`src/rtl/ncr5380_lite.sv`:
```
// ncr5380_lite: initiator-side SCSI controller with an NCR 5380 style register view
// and an automatic one-byte-per-access DMA req/ack handshake.
module ncr5380_lite (
    input  logic       clk,
    input  logic       rst,
    input  logic       bus_cs,
    input  logic       bus_we,
    input  logic [2:0] bus_addr,
    input  logic       bus_dack,
    input  logic [7:0] bus_din,
    output logic [7:0] bus_dout,
    output logic       drq,
    output logic       irq,
    output logic       scsi_rst,
    output logic       scsi_sel,
    output logic       scsi_atn,
    output logic       scsi_ack,
    output logic [7:0] scsi_dout,
    input  logic       scsi_bsy,
    input  logic       scsi_msg,
    input  logic       scsi_cd,
    input  logic       scsi_io,
    input  logic       scsi_req,
    input  logic [7:0] scsi_din
);
    typedef enum logic [2:0] {IDLE, RX_WAIT_REQ, RX_WAIT_CPU, TX_WAIT_CPU, TX_WAIT_REQ, ACK_HI} state_t;
    state_t state;
    logic ret_tx;
    logic [7:0] odr, icr, mr, dma_data, rd_data;
    logic [2:0] tcr;
    logic dma_ack, end_dma, busy_err;
    logic wr, rd, dwr, drd, phase_match, wait_req, send_active, busy_lost;
    assign wr = bus_cs & bus_we & ~bus_dack;
    assign rd = bus_cs & ~bus_we & ~bus_dack;
    assign dwr = bus_cs & bus_we & bus_dack;
    assign drd = bus_cs & ~bus_we & bus_dack;
    assign phase_match = {scsi_msg, scsi_cd, scsi_io} == tcr;
    assign wait_req = (state == RX_WAIT_REQ) || (state == TX_WAIT_REQ);
    assign send_active = (state == TX_WAIT_CPU) || (state == TX_WAIT_REQ) || (state == ACK_HI && ret_tx);
    assign busy_lost = mr[3] & ~scsi_bsy & (state != IDLE);
    assign scsi_rst = icr[7];
    assign scsi_sel = icr[2];
    assign scsi_atn = icr[1];
    assign scsi_ack = icr[4] | dma_ack;
    assign scsi_dout = (icr[0] | send_active) ? odr : 8'h00;
    always_comb begin
        rd_data = 8'h00;
        case (bus_addr)
            3'd0: rd_data = scsi_io ? scsi_din : scsi_dout;
            3'd1: rd_data = icr;
            3'd2: rd_data = mr;
            3'd3: rd_data = {5'b0, tcr};
            3'd4: rd_data = {scsi_rst, scsi_bsy, scsi_req, scsi_msg, scsi_cd, scsi_io, scsi_sel, 1'b0};
            3'd5: rd_data = {end_dma, drq, 1'b0, irq, phase_match, busy_err, scsi_atn, scsi_ack};
            3'd6: rd_data = dma_data;
            default: rd_data = 8'h00;
        endcase
    end
    always_ff @(posedge clk) begin
        if (rst) begin
            state <= IDLE;
            ret_tx <= 1'b0;
            odr <= '0;
            icr <= '0;
            mr <= '0;
            tcr <= '0;
            dma_data <= '0;
            bus_dout <= '0;
            drq <= 1'b0;
            irq <= 1'b0;
            dma_ack <= 1'b0;
            end_dma <= 1'b0;
            busy_err <= 1'b0;
        end else begin
            if (rd || drd) bus_dout <= drd ? dma_data : rd_data;
            if (rd && bus_addr == 3'd7) begin
                irq <= 1'b0;
                busy_err <= 1'b0;
                end_dma <= 1'b0;
            end
            if (wr) begin
                case (bus_addr)
                    3'd0: odr <= bus_din;
                    3'd1: icr <= bus_din & 8'h97;
                    3'd2: mr <= bus_din;
                    3'd3: tcr <= bus_din[2:0];
                    default: ;
                endcase
            end
            case (state)
                IDLE: begin
                    if (wr && mr[1] && bus_addr == 3'd5) begin
                        drq <= 1'b1;
                        state <= TX_WAIT_CPU;
                    end else if (wr && mr[1] && bus_addr == 3'd7) state <= RX_WAIT_REQ;
                end
                RX_WAIT_REQ: if (scsi_req && phase_match) begin
                    dma_data <= scsi_din;
                    drq <= 1'b1;
                    state <= RX_WAIT_CPU;
                end
                RX_WAIT_CPU: if (drd) begin
                    drq <= 1'b0;
                    dma_ack <= 1'b1;
                    ret_tx <= 1'b0;
                    state <= ACK_HI;
                end
                TX_WAIT_CPU: if (dwr) begin
                    odr <= bus_din;
                    dma_data <= bus_din;
                    drq <= 1'b0;
                    state <= TX_WAIT_REQ;
                end
                TX_WAIT_REQ: if (scsi_req && phase_match) begin
                    dma_ack <= 1'b1;
                    ret_tx <= 1'b1;
                    state <= ACK_HI;
                end
                ACK_HI: if (!scsi_req) begin
                    dma_ack <= 1'b0;
                    drq <= ret_tx;
                    state <= ret_tx ? TX_WAIT_CPU : RX_WAIT_REQ;
                end
                default: state <= IDLE;
            endcase
            // A req in the wrong phase ends the transfer without acknowledging it.
            if (wait_req && scsi_req && !phase_match) begin
                end_dma <= 1'b1;
                drq <= 1'b0;
                state <= IDLE;
                if (mr[4]) irq <= 1'b1;
            end
            if (wr && bus_addr == 3'd2 && !bus_din[1]) begin
                state <= IDLE;
                dma_ack <= 1'b0;
                drq <= 1'b0;
            end
            if (busy_lost) begin
                busy_err <= 1'b1;
                mr[1] <= 1'b0;
                dma_ack <= 1'b0;
                drq <= 1'b0;
                state <= IDLE;
                irq <= 1'b1;
            end
        end
    end
endmodule

```
`config.mk`:
```
export PLATFORM = ihp-sg13g2
export DESIGN_NAME = ncr5380_lite
export DESIGN_NICKNAME = d
export VERILOG_FILES = /design/src/rtl/ncr5380_lite.sv
export SDC_FILE = /design/constraint.sdc
export NUM_CORES = 1
export LEC_CHECK = 0
export CAP_MARGIN = 30
export CORE_MARGIN = 20
export CORE_UTILIZATION = 36
export DETAILED_ROUTE_END_ITERATION = 7
export DONT_BUFFER_PORTS = 1
export HOLD_SLACK_MARGIN = 0.12
export MAX_ROUTING_LAYER = Metal4
export PLACE_DENSITY_LB_ADDON = 0.05
export SKIP_CTS_REPAIR_TIMING = 1
export SLEW_MARGIN = 20
export SYNTH_ARGS = -nofsm -noshare
export SYNTH_HDL_FRONTEND = slang
export SYNTH_SLANG_ARGS = --single-unit
```
`constraint.sdc`:
```
create_clock -name clk -period 1.2 [get_ports clk]
set_input_delay 0.06 -clock clk [delete_from_list [all_inputs] [get_ports clk]]
set_output_delay 0.06 -clock clk [all_outputs]
set_load 0.005 [all_outputs]
```
==> results.py, run 1 <==
metrics = {
    "floorplan": {
        "die_area_sq_um": 26600,
        "ioPinCount": 51,
        "rows": 31,
        "die_w_microns": 163,
        "die_h_microns": 163,
        "n_tap_cell": 0,
        "core-area_sq_um": 14400,
        "initial_utilization_pct": 37.9,
    },
    "cts": {
        "clkTransAtPathRegs_ps": 50,
        "ctsRootBufferMaster": "buf_4",
        "cts_made_buffers": 9,
        "cts_tree": "built",
        "max-clock-path-buffers": 2,
        "worstSkewPairLatency_ps": 250,
        "htreeDepth": 3,
        "clock-sinks": 49,
    },
    "yosys": {
        "synth.distinct_cells": 33,
        "syn_inst": 360,
        "synth_warnings": 1,
        "ys_seq_elements": 49,
        "syn_area_sq_um": 5460,
        "ys_seq_area_share_pct": 43.9,
        "syn_avg_cell_area_sq_um": 15.2,
    },
    "routing": {
        "drt-vias-per-instance": 5.95,
        "dr.pass1.iters": 4,
        "routedWlPerCell_microns": 30.0,
        "vias": 2894,
        "final_antenna_net_count": 0,
        "drt_iter0_drc": 104,
        "drc": 0,
        "routed_wl_mm": 14.6,
    },
    "pwr": {
        "clock_power_share_pct": 22.0,
        "ir_drop_uv": 5940,
        "p_switching_mw": 0.572,
        "swShare_pct": 17.8,
        "p_total_mw": 3.22,
        "power_frac_comb_pct": 8.6,
        "p_seq_share_pct": 69.3,
        "pwr_density_cell_nw_per_um2": 468,
        "p_int_mw": 2.65,
        "p_leak_nw": 489,
    },
    "run_status": {
        "violations": "max-fanout violations, negative setup slack",
        "outcome": "complete, but fails checks",
    },
    "grt": {
        "grt_pass1_wl_mm": 20.4,
        "grt_max_degree": 46,
        "overflow": 0,
        "grt_usage_pct": 9.90,
        "grt_pass1_vias": 2854,
        "antenna_found_initial": 0,
    },
    "timing": {
        "setup_viol": 1,
        "fin_ws_ps": -3.19,
        "slew-limit-headroom_pct": 89.8,
        "fin_crit_ps": 1200,
        "fmax_mhz": 831,
        "tns_ps": -3.19,
        "worstMarginPinSlew_ps": 255,
        "fin_skew_ps": 8.39,
        "drv_slew": 0,
        "drv_fanout": 1,
        "period_share_pct": 100,
        "rsz0062_at_grt": "yes",
        "finalHoldViolations": 0,
        "timing.hold.ws_ps": 89.3,
    },
    "worst_setup_path": {
        "r2r-start": "ret_tx",
        "crit_required_ps": 1320,
        "crit_path_end_kind": "flop",
        "critPathKind": "flop to flop",
        "startpoint": "ret_tx",
        "critPathMaxFanout": 3,
        "worstPathArrival_ps": 1320,
        "startpoint_type": "flop",
    },
    "finish": {
        "layout.cells.non_filler": 486,
        "antenna_cells": 0,
        "layout_commonest_cell": "tiehi",
        "layout_common_cells": "tiehi (49), nand2_1 (44), dfrbpq_1 (44)",
        "layout.nets": 510,
        "areaGrowthSynthToFinish_pct": 25.9,
        "drive_gt1_share_pct": 13.0,
        "fillCellCount": 921,
    },
    "place": {
        "gp_congestion": 0.612,
        "numPortBuffers": 0,
        "dp.cells": 433,
        "dpl.hpwl_mm": 10.6,
    },
    "min_path": {
        "min_path_type": "primary input to flop",
        "hold_start": "bus_addr[0]",
    },
    "job": {
        "cap_violations": 0,
    },
}
-- through the flow --
stage	setup slack, ps	util [%]	area, sq um
2_1_floorplan	51.9	-	5810
4_1_cts	-136	42.6	6140
3_5_place_dp	-124	41.5	5970
3_3_place_gp	-109	41.5	5970
5_1_grt	-87.6	47.8	6880
6_report	-3.19	47.8	6880
-- power groups by stage --
| stage | combinational, mW | sequential [mW] | clock [mW] |
|---|---|---|---|
| after floorplan | 0.155 | 2.26 | 0 |
| after global placement | 0.168 | 2.26 | 0 |
| after detailed placement | 0.167 | 2.26 | 0 |
| after CTS | 0.168 | 2.23 | 0.734 |
| after global routing | 0.304 | 2.23 | 0.792 |
| final | 0.278 | 2.23 | 0.710 |
-- flip-flops by register name, summed over array words and instances, names as in the netlist --
name	count
bus_dout	8
dma_data	8
mr	8
odr	8
icr	5
state	3
tcr	3
busy_err	1
dma_ack	1
drq	1
end_dma	1
irq	1
ret_tx	1
-- critical path, cell delays in order, from the launching register on --
cell and delay (ps):
dfrbpq_1 180, nand2b_1 100, a221oi_1 160, buf_2 130, a21oi_2 60, buf_2 80
a221oi_1 230, o21ai_1 120
-- final timing paths --
| check | to | slack [ps] | depth (start not counted) |
|---|---|---|---|
| max | bus_dout[0] | -3 | 7 |
| min | bus_dout[4] | 90 | 3 |
| max reg2reg | bus_dout[0] | -3 | 7 |
| min reg2reg | mr[0] | 310 | 2 |
-- synthesized netlist by cell type, drive strengths merged --
| library cell | count | area share (%) |
|---|---|---|
| dfrbpq | 49 | 44 |
| nand2 | 45 | 6.0 |
| a21oi | 40 | 6.6 |
| o21ai | 29 | 4.8 |
| nor2b | 24 | 4.1 |
| buf | 22 | 3.7 |
| nor2 | 21 | 2.9 |
| nand2b | 19 | 3.2 |
| mux2 | 17 | 5.7 |
| nor3 | 15 | 3.7 |
| a22oi | 13 | 2.6 |
| inv | 11 | 1.1 |
| or2 | 10 | 1.7 |
| a221oi | 8 | 2.1 |
| nand3 | 7 | 1.2 |
| nor4 | 7 | 1.6 |
| xnor2 | 5 | 1.3 |
| and2 | 4 | 0.66 |
| nand3b | 3 | 0.70 |
| nand4 | 3 | 0.60 |
| or3 | 3 | 0.70 |
| or4 | 2 | 0.53 |
| and3 | 1 | 0.23 |
| tiehi | 1 | 0.13 |
| xor2 | 1 | 0.27 |
-- logic make-up (layout without fill, tap and decap cells) --
kind of cell	after synthesis	after routing	synth area share (%)
other	1	49	0.133
DFF	49	49	43.9
buffers and inverters	33	111	4.82
muxes	17	17	5.71
xor gates and xnor gates	6	6	1.59
AOI/OAI and AO/OA	90	90	16.2
and+or+nand+nor	164	164	27.6
-- area by class of cell --
type / instances / area [sq um] / share of cell area (%)
repair buffers: 84 / 1030 / 15.0
multi-input cells: 277 / 2850 / 41.4
tie cells: 49 / 356 / 5.17
clock inverters: 7 / 38.1 / 0.554
inverters: 11 / 59.9 / 0.871
clock buffers: 9 / 131 / 1.90
flip-flops and latches: 49 / 2410 / 35.0
-- routing by layer --
layer | up-vias | part of all wire, % | wire, microns | global-route usage [%]
Metal1 | 1494 | - | - | -
Metal2 | 1347 | 50 | 7320 | 16.8
Metal3 | 53 | 46 | 6780 | 12.2
Metal4 | 0 | 3.3 | 488 | 0
Metal5 | - | 0 | 0 | -
Power figures use the tool's default switching activity.
==> inputs of run 2 (changes only) <==
Settings changed: CAP_MARGIN 30 to 20, SETUP_SLACK_MARGIN set to 0.5.
==> run 2 against run 1 <==
Effect of this change: the flow finishes with violations (negative hold slack, negative setup slack); largest power group unchanged; non-clock buffer count decreased by 21; clock power is 0.8% lower; register-to-register slack got worse by 90 ps; clock-buffer cell count did not move; worst setup slack worse by 90 ps.
==> results.py, run 2 (same netlist as run 1, synthesis figures left out) <==
metrics = {
    "run_status": {
        "outcome": "complete, but fails checks",
        "violations": "negative hold slack, negative setup slack",
    },
    "floorplan": {
        "n_tap_cell": 0,
        "die_h_microns": 163,
        "die_w_microns": 163,
        "die_area_sq_um": 26600,
        "rows": 31,
        "initial_utilization_pct": 37.9,
        "core-area_sq_um": 14400,
        "ioPinCount": 51,
    },
    "place": {
        "placed_area_sq_um": 5930,
        "gp_congestion": 0.613,
        "dpl.hpwl_mm": 10.3,
        "numPortBuffers": 0,
    },
    "pwr": {
        "p_switching_mw": 0.548,
        "p_seq_share_pct": 70.5,
        "pwr_density_cell_nw_per_um2": 479,
        "ir_drop_uv": 8300,
        "swShare_pct": 17.3,
        "clock_power_share_pct": 22.2,
        "p_leak_nw": 509,
        "power_frac_comb_pct": 7.2,
        "p_int_mw": 2.61,
    },
    "worst_setup_path": {
        "crit_required_ps": 1300,
        "critPathMaxFanout": 6,
        "crit_path_end_kind": "flop",
        "reg2reg_depth": 7,
        "critical_path.slowest_cell": "a221oi_1",
        "worstPathArrival_ps": 1400,
        "r2r-start": "state[2]",
        "cp_slowest_stage_delay_ps": 260,
        "reg2reg_setup_slack_ps": -90,
        "crit_top_cell": "a221oi_1",
        "path_cells": "buf_8 > nor2b_2 > a221oi_1 > buf_2 > a21oi_2 > a221oi_1 > o21ai_1",
        "critPathKind": "flop to flop",
        "startpoint_type": "flop",
        "reg2reg_to": "bus_dout[0]",
    },
    "cts": {
        "max-clock-path-buffers": 2,
        "clkTransAtPathRegs_ps": 60,
        "clock-sinks": 49,
        "cts_tree": "built",
        "htreeDepth": 3,
        "ctsRootBufferMaster": "buf_4",
        "worstSkewPairLatency_ps": 230,
        "cts_made_buffers": 9,
    },
    "routing": {
        "drt_iter0_drc": 150,
        "routed_wl_mm": 13.9,
        "vias": 2829,
        "final_antenna_net_count": 0,
        "drc": 0,
        "dr.pass1.iters": 4,
        "routedWlPerCell_microns": 30.0,
        "drt-vias-per-instance": 6.08,
    },
    "min_path": {
        "min_to": "ret_tx",
        "hold_start": "rst",
        "min_path_type": "primary input to flop",
        "min_path_cells": 1,
    },
    "grt": {
        "overflow": 0,
        "grt_max_degree": 46,
        "grt_pass1_wl_mm": 19.9,
        "grt_pass1_vias": 2788,
        "antenna_found_initial": 0,
        "grt_usage_pct": 9.61,
    },
    "finish": {
        "areaGrowthSynthToFinish_pct": 21.0,
        "drive_gt1_share_pct": 17.0,
        "layout_common_cells": "tiehi (49), nand2_1 (42), dfrbpq_1 (42)",
        "layout_commonest_cell": "tiehi",
        "final_cell_area_sq_um": 6610,
        "layout.nets": 489,
        "antenna_cells": 0,
    },
    "timing": {
        "fin_ws_ps": -92.8,
        "period_share_pct": 108,
        "fmax_mhz": 774,
        "finalHoldViolations": 43,
        "drv_slew": 0,
        "fin_skew_ps": 8.50,
        "tns_ps": -607,
        "worstMarginPinSlew_ps": 376,
        "timing.hold.ws_ps": -126,
        "fin_crit_ps": 1290,
        "slew-limit-headroom_pct": 85.0,
        "rsz0062_at_grt": "yes",
        "setup_viol": 13,
        "drv_fanout": 0,
    },
    "job": {
        "cap_violations": 0,
    },
}
==> run 2: cell type report <==
type	count	area [sq um]
multi-input cells	277	2960
fillers	890	7790
inverters	11	61.7
repair buffers	63	648
clock inverters	7	38.1
tie cells	49	356
clock buffers	9	131
flip-flops and latches	49	2410
==> run 2: power groups by stage <==
stage          registers (mW)  clock network [mW]  logic, mW
5_1_grt                  2.23               0.806      0.249
3_5_place_dp             2.27                   0      0.163
4_1_cts                  2.23               0.732      0.166
3_3_place_gp             2.27                   0      0.164
2_1_floorplan            2.26                   0      0.176
6_report                 2.23               0.704      0.229
==> run 2: worst max-delay path: cells and delay by family, from the launching register on <==
family,cells,cell delay [ps]
AO/OA/AOI/OAI,4,650
buffers and inverters,2,250
AND/OR/NAND/NOR,1,40
flip-flops,1,220
==> run 2: how the worst max path moves through the flow <==
| stage | from | end | depth (start not counted) | slack [ps] |
|---|---|---|---|---|
| after floorplan | tcr[0] | dma_data[6] | 6 | 60 |
| after global placement | state[2] | bus_dout[0] | 7 | -70 |
| after detailed placement | state[2] | bus_dout[0] | 7 | -120 |
| after CTS | state[2] | bus_dout[0] | 7 | -140 |
| after global routing | state[2] | bus_dout[0] | 7 | -160 |
| final | state[2] | bus_dout[0] | 7 | -90 |
==> run 2: per-stage QoR <==
step / total power [mW] / instances / utilization, % / setup slack (ps)
floorplan: 2.43 / 408 / - / 62.9
finish: 3.16 / 465 / 45.9 / -92.8
global placement: 2.43 / 417 / 41.2 / -71.9
global route: 3.28 / 465 / 45.9 / -160
CTS: 3.13 / 433 / 42.3 / -139
detailed placement: 2.43 / 417 / 41.2 / -118
==> run 2: routing by layer <==
layer / GRT usage, % / vias to the layer above / wire length, microns
Metal5: - / - / 0
Metal4: 0 / 0 / 355
Metal3: 11.6 / 56 / 6370
Metal2: 16.6 / 1323 / 7210
Metal1: - / 1450 / -
==> inputs of run 3 (changes only) <==
Settings changed: CORE_UTILIZATION 36 to 45.
Clock period 1.2 ns to 1.4 ns, I/O delays scaled along.
==> run 3 against run 2 <==
Effect of this change: the run ends with max-fanout violations unresolved; worst setup slack improved by 300 ps; largest power group unchanged; design area grew 1.7%; sequential power decreased by 14%; critical path depth up 2; clock-buffer cell count unchanged; routed wire length down 5.0%; maximum frequency grew 8.8%; flip-flop and latch count is the same; final cell count grew 0.86%; via count rose by 2.5%; largest cell class unchanged; register-to-register slack better by 300 ps.
==> results.py, run 3 (same netlist as run 1, synthesis figures left out) <==
metrics = {
    "cts": {
        "max-clock-path-buffers": 2,
        "clock-sinks": 49,
        "worstSkewPairLatency_ps": 240,
        "clkTransAtPathRegs_ps": 60,
        "cts_tree": "built",
        "cts_made_buffers": 9,
        "ctsRootBufferMaster": "buf_4",
        "htreeDepth": 3,
    },
    "pwr": {
        "p_seq_share_pct": 70.3,
        "p_leak_nw": 336,
        "clock_power_share_pct": 21.6,
        "power_frac_comb_pct": 8.1,
        "p_switching_mw": 0.466,
        "ir_drop_uv": 3980,
        "pwr_density_cell_nw_per_um2": 405,
        "swShare_pct": 17.1,
        "p_int_mw": 2.26,
    },
    "worst_setup_path": {
        "worstPathArrival_ps": 1310,
        "critPathMaxFanout": 7,
        "crit_path_end_kind": "flop",
        "startpoint_type": "flop",
        "crit_required_ps": 1520,
        "critPathKind": "flop to flop",
    },
    "finish": {
        "multi_input_area_sq_um": 2920,
        "layout.cells.non_filler": 469,
        "areaGrowthSynthToFinish_pct": 23.0,
        "seq_area_sq_um": 2410,
        "fillCellCount": 655,
        "antenna_cells": 0,
        "layout.nets": 493,
        "layout_commonest_cell": "tiehi",
        "layout_common_cells": "tiehi (49), dfrbpq_1 (43), nand2_1 (40)",
        "drive_gt1_share_pct": 14.9,
    },
    "timing": {
        "drv_fanout": 1,
        "slew-limit-headroom_pct": 86.0,
        "setup_viol": 0,
        "fmax_mhz": 842,
        "worstMarginPinSlew_ps": 352,
        "timing.hold.ws_ps": 5.35,
        "period_share_pct": 84.9,
        "fin_crit_ps": 1190,
        "tns_ps": 0,
        "finalHoldViolations": 0,
        "fin_skew_ps": 9.03,
        "rsz0062_at_grt": "yes",
        "drv_slew": 0,
    },
    "floorplan": {
        "die_w_microns": 150,
        "n_tap_cell": 0,
        "initial_utilization_pct": 47.0,
        "die_area_sq_um": 22600,
        "ioPinCount": 51,
        "core-area_sq_um": 11600,
        "rows": 28,
        "die_h_microns": 150,
    },
    "place": {
        "gp_congestion": 0.603,
        "numPortBuffers": 0,
        "dp.cells": 402,
        "dpl.hpwl_mm": 9.58,
    },
    "routing": {
        "drt-vias-per-instance": 6.18,
        "route.metal4.wl_microns": 704,
        "final_antenna_net_count": 0,
        "vias": 2900,
        "routed_wl_mm": 13.2,
        "drc": 0,
        "routedWlPerCell_microns": 28.2,
        "metal2Wirelength_mm": 6.45,
        "dr.pass1.iters": 4,
        "drt_iter0_drc": 213,
        "wl_metal3_mm": 6.09,
    },
    "run_status": {
        "outcome": "complete, but fails checks",
        "violations": "max-fanout violations",
    },
    "grt": {
        "grt_max_degree": 46,
        "grt_pass1_wl_mm": 18.5,
        "antenna_found_initial": 0,
        "grt_pass1_vias": 2708,
        "overflow": 0,
        "grt_usage_pct": 10.6,
    },
    "min_path": {
        "min_path_type": "primary input to flop",
    },
    "job": {
        "cap_violations": 0,
    },
}
## run 3: cell count changes in the layout (fill, tap and decap cells not counted), sizes merged
cell         previous run  this run
dlygate4sd3             9        21
buf                    63        55
## run 3: final cells by class
class	instances	share of cell area (%)
clock buffer	9	1.94
clock inverter	7	0.567
inverter	11	0.918
multi-input combinational	277	43.5
sequential	49	35.9
tie	49	5.29
timing repair buffer	67	11.9
## run 3: stage by stage
step           utilization [%]  setup WS [ps]  cell area [sq um]  power, mW
2_1_floorplan                -            263               5910       2.08
3_3_place_gp              49.7            121               5780       2.08
3_5_place_dp              49.7            139               5780       2.08
4_1_cts                   51.2           69.5               5950       2.65
5_1_grt                   57.8            152               6720       2.81
6_report                  57.8            212               6720       2.72
## run 3: layer usage
metal   global-route usage [%]  share of wire [%]
Metal5                       -                  0
Metal3                    12.8                 46
Metal2                    18.2                 49
Metal4                   0.312                5.3
## run 3: power groups by stage
stage                     combinational, mW  clock (mW)  sequential [mW]
after global routing                  0.241       0.656             1.91
after floorplan                       0.140           0             1.94
after global placement                0.133           0             1.94
after detailed placement              0.132           0             1.94
final                                 0.221       0.588             1.92
after CTS                             0.133       0.601             1.91
## run 3: worst paths after layout
path / from / endpoint / slack [ps] / depth (start not counted)
max: state[0] / dma_data[6] / 210 / 9
min: bus_addr[2] / tcr[1] / 5 / 3
max reg2reg: state[0] / dma_data[6] / 210 / 9
min reg2reg: end_dma / end_dma / 300 / 2
## run 3: worst max-delay path, cell delays in order (launching register included)
cell	delay, ps
dfrbpq_2	230
buf_1	100
nand3b_1	110
or3_1	170
o21ai_1	40
buf_2	120
buf_1	80
buf_1	80
nor2b_2	110
nor3_2	30
